File: config.mk
export PLATFORM = ihp-sg13g2
export DESIGN_NAME = pdm_tx_flat
export DESIGN_NICKNAME = d
export VERILOG_FILES = /design/src/rtl/pdm_pkg.sv /design/src/rtl/pdm_tx_if.sv /design/src/rtl/pdm_clk_gen.sv /design/src/rtl/pdm_tx.sv /design/src/flat_wrapper.sv
export SDC_FILE = /design/constraint.sdc
export NUM_CORES = 1
export LEC_CHECK = 0
export BUFFER_PORTS_ARGS = -buffer_cell sg13g2_buf_2
export CAP_MARGIN = 20
export CORE_MARGIN = 20
export CORE_UTILIZATION = 65
export DETAILED_ROUTE_END_ITERATION = 12
export PLACE_DENSITY_LB_ADDON = 0.2
export SYNTH_ARGS = -nofsm -noshare
export SYNTH_HDL_FRONTEND = slang
export SYNTH_SLANG_ARGS = --single-unit
File: constraint.sdc
create_clock -name clk -period 3.7 [get_ports clk]
set_input_delay 0.185 -clock clk [delete_from_list [all_inputs] [get_ports clk]]
set_output_delay 0.185 -clock clk [all_outputs]
set_load 0.05 [all_outputs]
File: src/rtl/pdm_pkg.sv
// Shared PDM constants, FSM state encoding and the PCM-to-offset-binary helper.
// Used by both the transmit and receive paths.
package pdm_pkg;

  localparam int unsigned DATA_W = 16;
  localparam int unsigned DIV_W  = 32;
  localparam int unsigned HOLD_W = 8;

  typedef enum logic [0:0] {
    IDLE = 1'b0,
    RUN  = 1'b1
  } tx_state_e;

  // Two's complement to offset binary: -2^(W-1) maps to 0, 0 maps to mid-scale.
  function automatic logic [DATA_W-1:0] to_offset(input logic [DATA_W-1:0] s);
    return {~s[DATA_W-1], s[DATA_W-2:0]};
  endfunction

endpackage

File: src/rtl/pdm_tx_if.sv
// PCM sample valid/ready handshake between a producer and the PDM transmitter.
interface pdm_tx_if;
  import pdm_pkg::*;

  logic [DATA_W-1:0] sample_in;
  logic              sample_valid;
  logic              sample_ready;

  modport master (output sample_in, output sample_valid, input  sample_ready);
  modport slave  (input  sample_in, input  sample_valid, output sample_ready);

endinterface

File: src/rtl/pdm_clk_gen.sv
// PDM bit-clock generator: programmable half period of clk_div+1 cycles.
// bit_event_c_o marks the clk cycle in which clk_out is about to rise.
module pdm_clk_gen
  import pdm_pkg::*;
(
  input  logic             clk,
  input  logic             rst,
  input  logic [DIV_W-1:0] clk_div_i,
  output logic             clk_out_o,
  output logic             bit_event_c_o
);

  logic [DIV_W-1:0] cnt_q, cnt_d;
  logic             tc_q, tc_d;
  logic             clk_out_q, clk_out_d;

  always_ff @(posedge clk or posedge rst) begin
    if (rst) begin
      cnt_q     <= '0;
      tc_q      <= 1'b1;
      clk_out_q <= 1'b1;
    end else begin
      cnt_q     <= cnt_d;
      tc_q      <= tc_d;
      clk_out_q <= clk_out_d;
    end
  end

  // >= makes a lowered clk_div take effect immediately instead of counting to wrap.
  always_comb begin
    cnt_d     = cnt_q + DIV_W'(1);
    tc_d      = 1'b0;
    clk_out_d = clk_out_q;
    if (cnt_q >= clk_div_i) begin
      cnt_d = '0;
      tc_d  = 1'b1;
    end
    if (tc_q) clk_out_d = ~clk_out_q;
  end

  assign clk_out_o     = clk_out_q;
  assign bit_event_c_o = tc_q & ~clk_out_q;

endmodule

File: src/rtl/pdm_tx.sv
// PDM transmitter: one-entry sample buffer, zero-order hold of hold_num+1 bits
// per sample and a first-order sigma-delta modulator clocked by the bit clock.
module pdm_tx
  import pdm_pkg::*;
(
  input  logic              clk,
  input  logic              rst,
  input  logic [DIV_W-1:0]  clk_div_i,
  input  logic [HOLD_W-1:0] hold_num_i,
  pdm_tx_if.slave           s_if,
  output logic              clk_out_o,
  output logic              data_out_o,
  output logic              underrun_o
);

  logic bit_event;

  pdm_clk_gen u_clk_gen (
    .clk           (clk),
    .rst           (rst),
    .clk_div_i     (clk_div_i),
    .clk_out_o     (clk_out_o),
    .bit_event_c_o (bit_event)
  );

  tx_state_e         state_q, state_d;
  logic [DATA_W-1:0] cur_q, cur_d;
  logic [DATA_W-1:0] nxt_q, nxt_d;
  logic              nxt_full_q, nxt_full_d;
  logic              ready_q, ready_d;
  logic [HOLD_W-1:0] hold_q, hold_d;
  logic [DATA_W-1:0] acc_q, acc_d;
  logic              data_q, data_d;
  logic              und_q, und_d;

  logic              load;
  logic              accept;
  logic [DATA_W-1:0] sel;
  logic [DATA_W:0]   sum;

  always_ff @(posedge clk or posedge rst) begin
    if (rst) begin
      state_q    <= IDLE;
      cur_q      <= '0;
      nxt_q      <= '0;
      nxt_full_q <= 1'b0;
      ready_q    <= 1'b1;
      hold_q     <= '0;
      acc_q      <= '0;
      data_q     <= 1'b0;
      und_q      <= 1'b0;
    end else begin
      state_q    <= state_d;
      cur_q      <= cur_d;
      nxt_q      <= nxt_d;
      nxt_full_q <= nxt_full_d;
      ready_q    <= ready_d;
      hold_q     <= hold_d;
      acc_q      <= acc_d;
      data_q     <= data_d;
      und_q      <= und_d;
    end
  end

  always_comb begin
    state_d    = state_q;
    cur_d      = cur_q;
    nxt_d      = nxt_q;
    nxt_full_d = nxt_full_q;
    hold_d     = hold_q;
    acc_d      = acc_q;
    data_d     = data_q;
    und_d      = 1'b0;
    load       = 1'b0;
    sel        = cur_q;
    sum        = '0;
    accept     = s_if.sample_valid & ~nxt_full_q;

    // Load slots: first available sample in IDLE, then every hold_num+1 bits in RUN.
    case (state_q)
      IDLE: begin
        if (bit_event && nxt_full_q) begin
          load    = 1'b1;
          state_d = RUN;
        end
      end
      RUN: begin
        if (bit_event && (hold_q == '0)) begin
          if (nxt_full_q) load  = 1'b1;
          else            und_d = 1'b1;
        end
      end
      default: state_d = IDLE;
    endcase

    // Load and accept are mutually exclusive: one needs the buffer full, the other empty.
    if (load) begin
      cur_d      = nxt_q;
      sel        = nxt_q;
      nxt_full_d = 1'b0;
    end
    if (accept) begin
      nxt_d      = s_if.sample_in;
      nxt_full_d = 1'b1;
    end

    if (bit_event) begin
      sum    = {1'b0, acc_q} + {1'b0, to_offset(sel)};
      acc_d  = sum[DATA_W-1:0];
      data_d = sum[DATA_W];
      if (state_q == RUN || load)
        hold_d = (hold_q >= hold_num_i) ? '0 : hold_q + HOLD_W'(1);
    end

    ready_d = ~nxt_full_d;
  end

  assign s_if.sample_ready = ready_q;
  assign data_out_o        = data_q;
  assign underrun_o        = und_q;

endmodule

File: src/flat_wrapper.sv
// flat-port wrapper written by rule: the top's interface ports become plain ports
module pdm_tx_flat import pdm_pkg::*;
  (clk, rst, clk_div_i, hold_num_i, clk_out_o, data_out_o, underrun_o, s_if_sample_in, s_if_sample_valid, s_if_sample_ready);
  pdm_tx_if s_if_i ();
  input  logic clk;
  input  logic rst;
  input  logic [DIV_W-1:0] clk_div_i;
  input  logic [HOLD_W-1:0] hold_num_i;
  output logic clk_out_o;
  output logic data_out_o;
  output logic underrun_o;
  input wire logic [$bits(s_if_i.sample_in)-1:0] s_if_sample_in;
  input wire logic [$bits(s_if_i.sample_valid)-1:0] s_if_sample_valid;
  output wire logic [$bits(s_if_i.sample_ready)-1:0] s_if_sample_ready;
  assign s_if_i.sample_in = s_if_sample_in;
  assign s_if_i.sample_valid = s_if_sample_valid;
  assign s_if_sample_ready = s_if_i.sample_ready;
  pdm_tx u_core (.clk(clk), .rst(rst), .clk_div_i(clk_div_i), .hold_num_i(hold_num_i), .s_if(s_if_i), .clk_out_o(clk_out_o), .data_out_o(data_out_o), .underrun_o(underrun_o));
endmodule
# == Word-level counts from Yosys, hierarchy flattened ==
# Index checks and enable logic that the tools add are counted.
# W data, S select, Z words.
# word_totals
reg_bits,95
inputBits,59
output_inout_bits,4
elab_cells,43
# classes
addsub,3
magnitude_cmp,2
mux,14
bitwise,7
n_reduce_logical,5
# op_table
operator,n
$add A32 B1 Y32 const B,1
$ge A32 B32 Y1,1
$mux W32,1
$add A16 B16 Y17,1
$mux W16,1
$mux W1,10
$add A8 B1 Y8 const B,1
$ge A8 B8 Y1,1
$logic_not A8 Y1,1
$mux W8,1
$not A1 Y1,5
$and A1 B1 Y1,2
$logic_and A1 B1 Y1,2
$pmux W1 S2,1
$reduce_and A2 Y1,1
$logic_or A1 B1 Y1,1

# == Depth between registers and ports, before layout ==
# Gate-level depths: netlist of run 1.
# logic_depth
depth_word,8
depth_mapped,16
depth_no_buf,11

# == Modules after synthesis ==
# Synthesis of run 1 repeated with hierarchy kept, for this count alone.
# unflattened
hier_cells,705
hier_area_um2,10926.1
# modules_own_cells
mod,instances,cells_each,area_per_inst_um2,seq_area_each_um2
pdm_tx,1,384,6386.6,2988.3
pdm_clk_gen,1,321,4539.6,1665.6

# == Worst setup path before layout of run 1 ==
# Ideal clock, no wire load.
# synth_timing
path_kind,register -> register
startpoint,register u_core.u_clk_gen.cnt_q[1]
endpoint,register u_core.u_clk_gen.cnt_q[30]
setup_ps,120
arrival_time_ps,1939
slack_ps,1641
stages_incl_launch_ff,16
path_buffers,4
synth_period_minus_slack_ps,2059
cell_sequence,dfrbpq_1 > buf_8 > and4_1 > buf_2 > and4_1 > buf_4 > nand4_1 > nor4_2 > and3_1 > buf_2 > and4_1 > and2_1 > and2_2 > nand2_2 > xnor2_1 > nor2_2
# synth_via
elab_chain_len,2
elab_cells_between_ends,3
classes_between,add/sub (1); order compare (1); mux (1)
# synth_rtl
element,line,source
"start, declared",pdm_clk_gen.sv:13,"logic [DIV_W-1:0] cnt_q, cnt_d;"
"start signal, assigned",pdm_clk_gen.sv:23,cnt_q <= cnt_d;
$add A32 B1 Y32 / $ge A32 B32 Y1 (equally long branches),"pdm_clk_gen.sv:31, pdm_clk_gen.sv:34",
$mux W32 (*),pdm_clk_gen.sv:34,if (cnt_q >= clk_div_i) begin
named net u_core.u_clk_gen.cnt_d[30],pdm_clk_gen.sv:13,
# Mark *: on every way through the listed nets, which the timed path passes. The rest lies on a longest branch.
# A chain may end at the register's enable or synchronous reset.

# == Worst setup path after layout of run 1 ==
# layout_timing
startpoint,register u_core.nxt_full_q
endpoint,register u_core.acc_q[14]
# layout_via
elab_chain_len,5
elab_cells_between_ends,7
classes_between,add/sub (1); mux (5); reduce/logical (1)
# layout_rtl
element,line,source
"start, declared",pdm_tx.sv:29,"logic nxt_full_q, nxt_full_d;"
"start signal, assigned",pdm_tx.sv:56,nxt_full_q <= nxt_full_d;
$mux W1 / $logic_and A1 B1 Y1 (equally long branches),"pdm_tx.sv:89, pdm_tx.sv:82",
"$mux W1, on equally long branches","pdm_tx.sv:88, pdm_tx.sv:82",
$pmux W1 S2 (*),pdm_tx.sv:80,case (state_q)
$mux W16 (*),pdm_tx.sv:97,if (load) begin
$add A16 B16 Y17 (*),pdm_tx.sv:108,"sum = {1'b0, acc_q} + {1'b0, to_offset(sel)};"
"end signal, assigned",pdm_tx.sv:49,acc_q <= '0;
"end signal, assigned",pdm_tx.sv:59,acc_q <= acc_d;
"end, declared",pdm_tx.sv:32,"logic [DATA_W-1:0] acc_q, acc_d;"
# Mark *: on every way between the ends. The rest lies on a longest branch, timed or not.

==> results of run 1 <==
[sequential cells by signal, summed over array words and instances, names as in the netlist, 8 cells and up]
signal	flops
u_core.u_clk_gen.cnt_q	32
u_core.nxt_q	16
u_core.cur_q	16
u_core.hold_q	8
u_core.acc_q	16
[cells by family (layout without fill, tap and decap cells)]
| family | after synthesis | after routing |
|---|---|---|
| AND/OR/NAND/NOR | 294 | 294 |
| XOR/XNOR | 65 | 65 |
| multiplexers | 27 | 27 |
| buffers and inverters | 87 | 165 |
| flip-flops | 95 | 95 |
| AO/OA/AOI/OAI | 112 | 112 |
[cells in the final DEF, fill, tap and decap left out, drive strengths merged, types with 18 or more instances in the layout]
cell,n
o21ai,49
mux2,25
inv,50
nor2b,22
xor2,18
nand3,38
nand2b,23
xnor2,47
nor2,68
dfrbpq,95
a21oi,38
nand2,47
nor3,19
buf,114
[timing repair]
item | 4_1_cts | 5_1_grt
setup buffers | 0 | 0
endpoints found under the hold margin | 1 | 0
hold buffers | 1 | 0
[layout make-up]
| class | count | area, µm² |
|---|---|---|
| Multi-Input combinational cell | 498 | 5340 |
| Fill cell | 748 | 4496 |
| Clock buffer | 17 | 391.9 |
| Sequential cell | 95 | 4654 |
| Clock inverter | 1 | 5.443 |
| Inverter | 49 | 266.7 |
| Timing Repair Buffer | 98 | 832.8 |
[final timing paths]
path	cells past startpoint	from	slack [ps]	end
setup reg to reg	13	u_core.nxt_full_q	1050	u_core.acc_q[14]
max in group asynchronous	6	rst	2550	u_core.u_clk_gen.cnt_q[20]
min in group asynchronous	2	rst	160	u_core.nxt_full_q
hold reg to reg	1	u_core.acc_q[8]	280	u_core.acc_q[8]
setup / recovery	13	u_core.nxt_full_q	1050	u_core.acc_q[14]
hold / removal	2	s_if_sample_in[10]	40	u_core.nxt_q[10]
[per-layer routing]
metal,up-vias,share of wire (%),GRT usage (%)
Metal5,-,0.033,0
Metal4,6,4.3,0.3855
Metal3,174,43,13.30
Metal2,2247,52,22.33
Metal1,2553,-,-
[worst max-delay path, cell delays in order (launching register included)]
cell and delay [ps]:
dfrbpq_1 230, nand3b_1 190, buf_1 180, mux2_1 150
a221oi_1 350, nand4_1 240, nand4_1 110, nand4_1 210
a21oi_2 110, buf_1 200, a21o_1 200, nor3_1 70
nor3_1 140, xnor2_1 120
[metrics by stage]
step,instances,total power [mW]
2_1_floorplan,680,2.953
3_3_place_gp,739,3.021
3_5_place_dp,739,3.078
4_1_cts,758,3.654
5_1_grt,758,3.831
6_report,758,3.660
[power groups by stage]
stage,registers [mW],clock network (mW),logic (mW)
2_1_floorplan,1.99,0,0.967
3_3_place_gp,2.05,0,0.976
3_5_place_dp,2.06,0,1.02
4_1_cts,2.05,0.576,1.03
5_1_grt,2.07,0.607,1.15
6_report,2.05,0.568,1.05
==> results_dict.tcl, run 1 <==
set metrics [dict create \
    cts-root-buf "buf_4" \
    min_period_over_period_pct 71.62 \
    num_rows 33 \
    cts_resized 0 \
    path_max_fanout 8 \
    cts.path.max_buffers 2 \
    syn_to_final_growth_pct 6.670 \
    setup_ws_ps 1050 \
    metal4RoutedLength_um 786 \
    syn_avg_cell_area_um2 15.84 \
    vias 4980 \
    cp-start-kind "register" \
    synth_fp_nets 739 \
    ant_nets 0 \
    worst_pin_slew_ps 480.6 \
    avgViaCountPerCell 6.570 \
    grt_pass1_wl_um 29800 \
    routed_wl_um 18220 \
    cts.sinks 95 \
    setup_viol 0 \
    synth-compound-area-share_pct 10.42 \
    grt_max_degree 17 \
    seqPwrFrac_pct 55.9 \
    final.setup_skew_ps 6.688 \
    relSlewSlack_pct 80.83 \
    start_util_pct 67.38 \
    yosys.cell_count.top_type "dfrbpq_1" \
    ys_top_cells_by_count "dfrbpq_1 (95), nor2_1 (67), inv_1 (49), o21ai_1 (49), xnor2_1 (47)" \
    syn_area_um2 10770 \
    ioPinCount 63 \
    ys_warn_count 1 \
    wl_metal3_um 7904 \
    synthSimpleGateAreaFrac_pct 25.45 \
    endpoint_kind "register" \
    pwr-share-clk_pct 15.5 \
    antenna_found_initial 0 \
    first_global_vias 5045 \
    clock_latency_ps 340 \
    synthDistinctLibCells 37 \
    drive_above_1_share_pct 12.93 \
    cts_made_buffers 17 \
    postPlaceCellArea_um2 11080 \
    synth_seq_cells 95 \
    syn_inst 680 \
    rsz0062_at_grt "false" \
    internal_power_mw 2.631 \
    ir_drop_mv 7.328 \
    numPortBuffers 62 \
    required_ps 3900 \
    wire_per_inst_um 24.03 \
    synth_comb_area_leader "simple AND/OR/NAND/NOR gates" \
    place.gp.congestion 0.5219 \
    worst_hold_path_type "primary input to register" \
    critPathKind "register to register" \
    grt_remaining_overflow 0 \
    synthFlopType "dfrbpq_1" \
    slew_violations 0 \
    period_needed_ps 2650 \
    core_um2 15990 \
    p_per_area_nw_per_um2 318.6 \
    route.detailed.drc 0 \
    violations "max-fanout violations" \
    finalHoldViolCount 0 \
    num-nets-final 818 \
    fmax_mhz 377.4 \
    grt_usage_pct 8.721 \
    switchingPower_mw 1.029 \
    crit_arrival_ps 2850 \
    p_leak_nw 344.1 \
    tns_ps 0 \
    synth.top_cells.by_area "dfrbpq_1 (43%), xnor2_1 (6.3%), nor2_1 (4.5%)" \
    outcome "finished, violations left" \
    drt_iter0_drc 267 \
    post-route-cell-area_um2 11490 \
    cts_tree "built" \
    holdWs_ps 38.55 \
    pre_cts_slack_ps 1089 \
    p_comb_share_pct 28.6 \
    post-route-util_pct 71.88 \
    yosys.area.top_type "dfrbpq_1" \
    drv_fanout 1 \
    antennaDiodeCount 0 \
    die_y_um 168.7 \
    synthXorXnorAreaFrac_pct 8.759 \
    synth_top_area_share_pct 43.21 \
    die_w_um 168.7 \
    drt-pass1-iter-count 6 \
    tap_cells 0 \
    dp_hpwl_um 14370 \
    synth.mux.area_fraction_pct 4.935 \
    drt-metal2-wl_um 9518 \
    clkTransAtPathRegs_ps 40 \
    switching_share_pct 28.12 \
    htreeDepth 4 \
    synth-seq-area-share_pct 43.21 \
    dieArea_um2 28470 \
    cap_violations 0 \
]
No activity file was read; power rests on OpenSTA's default activity.
==> inputs of run 2 (changes only) <==
ABC_AREA = 1   (was unset)
CORE_UTILIZATION = 59   (was 65)
clock period = 2.6 ns   (was 3.7 ns; I/O delays follow)
==> run 2 against run 1 <==
Net effect:
- the flow finishes with violations (max-fanout violations, negative setup slack)
- routed wire length is 8.7% lower
- global-route usage fell by 0.69 points
- setup slack worse by 1100 ps
- largest power group unchanged
- die area fell by 3.8%
- critical path depth rose by 20
==> results_dict.tcl, run 2 <==
set metrics [dict create \
    outcome "finished, violations left" \
    violations "max-fanout violations, negative setup slack" \
    final_cell_mix "nor2_1 (110), inv_1 (107), dfrbpq_1 (93)" \
    cts_made_buffers 17 \
    setup_viol 3 \
    ant_nets 0 \
    drt_iter0_drc 175 \
    syn_to_final_growth_pct 18.81 \
    grt_max_degree 17 \
    required_ps 2790 \
    die_w_um 165.5 \
    synthDistinctLibCells 32 \
    final_cells 802 \
    final.setup_skew_ps 4.758 \
    tap_cells 0 \
    cts.path.max_buffers 2 \
    route.detailed.drc 0 \
    path_delay_family "buffers and inverters" \
    synthFlopType "dfrbpq_1" \
    die_y_um 165.5 \
    crit_slowest_cell "dfrbpq_2" \
    ioPinCount 63 \
    drive_above_1_share_pct 14.21 \
    ys_top_cells_by_count "nor2_1 (113), inv_1 (106), dfrbpq_1 (95)" \
    path_max_fanout 3 \
    syn_area_um2 9299 \
    clkTransAtPathRegs_ps 40 \
    crit_arrival_ps 2840 \
    relSlewSlack_pct 80.33 \
    antennaDiodeCount 0 \
    avgViaCountPerCell 5.739 \
    largest_reg_flops 32 \
    nFillCells 709 \
    synth_fp_nets 697 \
    critPathKind "register to register" \
    min_period_over_period_pct 101.7 \
    synth.top_cells.by_area "dfrbpq_1 (50%), nor2_1 (8.8%), inv_1 (6.2%)" \
    finalHoldViolCount 0 \
    grt_remaining_overflow 0 \
    cp-startpoint "u_core.u_clk_gen.cnt_q[0]" \
    tns_ps -52.78 \
    cts_tree "built" \
    slew_violations 0 \
    dp_hpwl_um 12180 \
    final_common_cell "nor2_1" \
    drt-metal2-wl_um 8973 \
    core_um2 15150 \
    start_util_pct 61.36 \
    path_buf_inv 29 \
    setup_ws_ps -44.98 \
    ir_drop_mv 10.03 \
    critical_path.max_stage_delay_ps 200 \
    first_global_vias 4443 \
    dieArea_um2 27400 \
    wl_metal3_um 7029 \
    drv_fanout 1 \
    cts-root-buf "buf_4" \
    syn_avg_cell_area_um2 14.57 \
    period_needed_ps 2645 \
    rsz0062_at_grt "true" \
    htreeDepth 4 \
    numPortBuffers 62 \
    post-route-util_pct 72.90 \
    ys_warn_count 1 \
    yosys.cell_count.top_type "nor2_1" \
    endpoint_kind "register" \
    synth_top_area_share_pct 50.05 \
    postPlaceCellArea_um2 9977 \
    regMostFlops "u_core.u_clk_gen.cnt_q" \
    crit_top_cell "buf_1" \
    grt_usage_pct 8.031 \
    r2r_start "u_core.u_clk_gen.cnt_q[0]" \
    num_rows 32 \
    metal4RoutedLength_um 622 \
    routed_wl_um 16630 \
    clock_latency_ps 330 \
    pre_cts_slack_ps 25.15 \
    cp-start-kind "register" \
    vias 4603 \
    antenna_found_initial 0 \
    yosys.area.top_type "dfrbpq_1" \
    num-nets-final 862 \
    post-route-cell-area_um2 11050 \
    worst_hold_path_type "primary input to async pin" \
    synth_seq_cells 95 \
    synth-seq-area-share_pct 50.05 \
    place_inst 716 \
    cts.sinks 95 \
    p_per_area_nw_per_um2 433.0 \
    worst_pin_slew_ps 493.2 \
    syn_inst 638 \
    cap_violations 0 \
    fmax_mhz 378.1 \
    p_leak_nw 320.2 \
    drt-pass1-iter-count 4 \
    wire_per_inst_um 20.73 \
    grt_pass1_wl_um 25830 \
    place.gp.congestion 0.5003 \
]
run 2: worst paths after layout:
kind	slack, ps	to	cells after the start
max	-40	u_core.u_clk_gen.cnt_q[3]	33
min	130	u_core.u_clk_gen.cnt_q[8]	2
max reg2reg	-40	u_core.u_clk_gen.cnt_q[3]	33
min reg2reg	270	u_core.u_clk_gen.clk_out_o	1
max in group asynchronous	1740	u_core.cur_q[14]	5
min in group clk	190	u_core.hold_q[7]	3
run 2: timing repair:
item,CTS,global route
hold buffers,17,0
hold endpoints to repair,18,0
gates resized for setup,0,7
setup endpoints to repair,0,11
setup buffers,0,51
run 2: logic make-up (layout without fill, tap and decap cells):
| family | Yosys count | after routing | share of synthesized area (%) |
|---|---|---|---|
| AOI/OAI and AO/OA | 72 | 72 | 7.466 |
| xor gates and xnor gates | 11 | 11 | 1.717 |
| buffers and inverters | 121 | 285 | 7.435 |
| DFF | 95 | 95 | 50.05 |
| muxes | 27 | 27 | 5.269 |
| and+or+nand+nor | 312 | 312 | 28.06 |
run 2: final cells by class:
| cell class | count | area [µm²] | area share, % |
|---|---|---|---|
| timing repair buffer | 158 | 1415 | 12.81 |
| sequential | 95 | 4658 | 42.16 |
| multi-input combinational | 422 | 3975 | 35.98 |
| clock inverter | 1 | 5.443 | 0.04927 |
| inverter | 109 | 602.4 | 5.452 |
| clock buffer | 17 | 391.9 | 3.547 |
run 2: through the flow:
step	power (mW)	hold WS (ps)
detailed placement	3.797	268.1
CTS	4.645	115.5
floorplan	3.536	244.1
finish	4.784	134.9
global route	5.027	127.8
global placement	3.721	262.9
run 2: per-layer routing:
metal | global-route usage, % | share of wire [%]
Metal2 | 20.78 | 54
Metal5 | 0 | 0
Metal3 | 12.22 | 42
Metal4 | 0.1007 | 3.7
run 2: where the power goes:
part / internal [mW] / total, mW / switching (mW)
clock network: 0.465 / 0.828 / 0.363
logic: 0.551 / 1.21 / 0.658
registers: 2.56 / 2.75 / 0.182
==> inputs of run 3 (changes only) <==
CTS_BUF_LIST = sg13g2_buf_8 sg13g2_buf_16   (was unset)
==> run 3 against run 2 <==
Net effect:
- the flow still finishes with violations (max-fanout violations, negative setup slack)
- setup slack worse by 28 ps
- sequential share of layout area down 0.53 points
- critical path depth unchanged
- clock skew about the same
- cell count down 1.2%
- largest cell class unchanged
==> results_dict.tcl, run 3 (synthesis gave the netlist of run 2 again) <==
set metrics [dict create \
    drv_fanout 1 \
    min_period_over_period_pct 102.8 \
    r2r_end "u_core.u_clk_gen.cnt_q[2]" \
    p_per_area_nw_per_um2 477.3 \
    final_cell_mix "nor2_1 (110), inv_1 (107), dfrbpq_1 (93)" \
    dieArea_um2 27400 \
    clkTransAtPathRegs_ps 30 \
    switching_share_pct 24.39 \
    crit_top_cell "buf_1" \
    drt_iter0_drc 213 \
    violations "max-fanout violations, negative setup slack" \
    final_common_cell "nor2_1" \
    core_um2 15150 \
    worst_hold_path_type "primary input to register" \
    min_to "u_core.nxt_q[1]" \
    htreeDepth 4 \
    slew_violations 0 \
    cap_violations 0 \
    ff2ff_path_depth 33 \
    cts.path.max_buffers 2 \
    required_ps 2740 \
    wire_per_inst_um 21.49 \
    dp_hpwl_um 12180 \
    regMostFlops "u_core.u_clk_gen.cnt_q" \
    drive_above_1_share_pct 14.39 \
    drt-pass1-iter-count 4 \
    largest_reg_flops 32 \
    path_max_fanout 3 \
    crit_slowest_cell "dfrbpq_2" \
    numPortBuffers 62 \
    die_w_um 165.5 \
    first_global_vias 4444 \
    pwr-share-clk_pct 25.4 \
    post-route-cell-area_um2 11190 \
    outcome "finished, violations left" \
    cts_made_buffers 17 \
    critical_path.max_stage_delay_ps 190 \
    p_comb_share_pct 23.1 \
    num_rows 32 \
    internal_power_mw 4.037 \
    ant_nets 0 \
    r2r_start "u_core.u_clk_gen.cnt_q[0]" \
    worst_pin_slew_ps 479.4 \
    cts.sinks 95 \
    syn_to_final_growth_pct 20.31 \
    grt_remaining_overflow 0 \
    post-route-util_pct 73.83 \
    place.gp.congestion 0.5003 \
    cts-root-buf "buf_8" \
    worstHoldStart "s_if_sample_in[1]" \
    final_cells 792 \
    place_inst 716 \
    seqPwrFrac_pct 51.6 \
    tap_cells 0 \
    die_y_um 165.5 \
    postPlaceCellArea_um2 9977 \
    clock_latency_ps 290 \
    tns_ps -224.1 \
    route.detailed.drc 0 \
    rrSetupSlack_ps -70 \
    setup_ws_ps -72.55 \
    grt_pass1_wl_um 25930 \
    critPathKind "register to register" \
    holdWs_ps 23.91 \
    finalHoldViolCount 0 \
    grt_usage_pct 8.087 \
    endpoint_kind "register" \
    grt_max_degree 17 \
    whs_path_depth 3 \
    cp-start-kind "register" \
    antennaDiodeCount 0 \
    avgViaCountPerCell 5.842 \
    relSlewSlack_pct 80.88 \
    ir_drop_mv 10.14 \
    cts_tree "built" \
    routed_wl_um 17020 \
    setup_viol 5 \
    period_needed_ps 2673 \
    fmax_mhz 374.2 \
    num-nets-final 852 \
    antenna_found_initial 0 \
    vias 4627 \
    p_leak_nw 318.0 \
    start_util_pct 61.36 \
    crit_arrival_ps 2810 \
    switchingPower_mw 1.303 \
    rsz0062_at_grt "true" \
    final.setup_skew_ps 4.897 \
    ioPinCount 63 \
    nFillCells 694 \
]
run 3: changes by cell type in the layout (fill, tap and decap cells not counted):
cell / before / now
buf_1: 78 / 84
buf_8: 16 / 1
dlygate4sd3_1: 17 / 1
buf_4: 1 / 0
buf_16: 0 / 16
run 3: cell type report:
type	instances	area, µm²	share of cell area [%]
clock inverter	1	5.443	0.04865
clock buffer	17	749.3	6.698
timing repair buffer	148	1198	10.70
sequential	95	4658	41.63
multi-input combinational	422	3975	35.53
inverter	109	602.4	5.384
run 3: stage by stage:
stage	power [mW]	worst slack, ps
3_5_place_dp	3.797	25.15
5_1_grt	5.585	-295.5
3_3_place_gp	3.721	137.1
6_report	5.340	-72.55
2_1_floorplan	3.536	298.4
4_1_cts	5.173	15.83
run 3: critical path, delay by kind of cell (launching register included):
kind / cells / cell delay [ps]
DFF: 1 / 190
and+or+nand+nor: 3 / 250
buffers and inverters: 30 / 2090
run 3: how the worst max path moves through the flow:
stage,start,end,slack [ps],cells past startpoint
floorplan,u_core.u_clk_gen.cnt_q[0],u_core.u_clk_gen.cnt_q[30],300,25
global placement,u_core.u_clk_gen.cnt_q[0],u_core.u_clk_gen.cnt_q[31],140,25
detailed placement,u_core.u_clk_gen.cnt_q[0],u_core.u_clk_gen.cnt_q[31],30,25
CTS,u_core.u_clk_gen.cnt_q[0],u_core.u_clk_gen.cnt_q[31],20,25
global route,u_core.u_clk_gen.cnt_q[1],u_core.u_clk_gen.cnt_q[2],-300,32
finish,u_core.u_clk_gen.cnt_q[0],u_core.u_clk_gen.cnt_q[2],-70,33
run 3: per-layer routing:
| metal | wire length [µm] | vias up | part of all wire, % | global-route usage, % |
|---|---|---|---|---|
| Metal5 | 0 | - | 0 | 0 |
| Metal2 | 9125 | 2074 | 54 | 20.89 |
| Metal3 | 7150 | 121 | 42 | 12.23 |
| Metal4 | 746 | 0 | 4.4 | 0.2182 |
| Metal1 | - | 2432 | - | - |
run 3: power groups by stage:
stage                     sequential, mW  clock [mW]  combinational (mW)
final                               2.75        1.35                1.23
after global routing                2.79        1.42                1.38
after CTS                           2.75        1.37                1.06
after detailed placement            2.76           0                1.03
after global placement              2.74           0               0.981
after floorplan                     2.73           0               0.810
run 3: what timing repair did:
item,CTS,global route
hold buffers,0,1
endpoints found under the setup margin,0,11
setup buffers,0,57
resized for setup,0,7
endpoints found under the hold margin,0,1
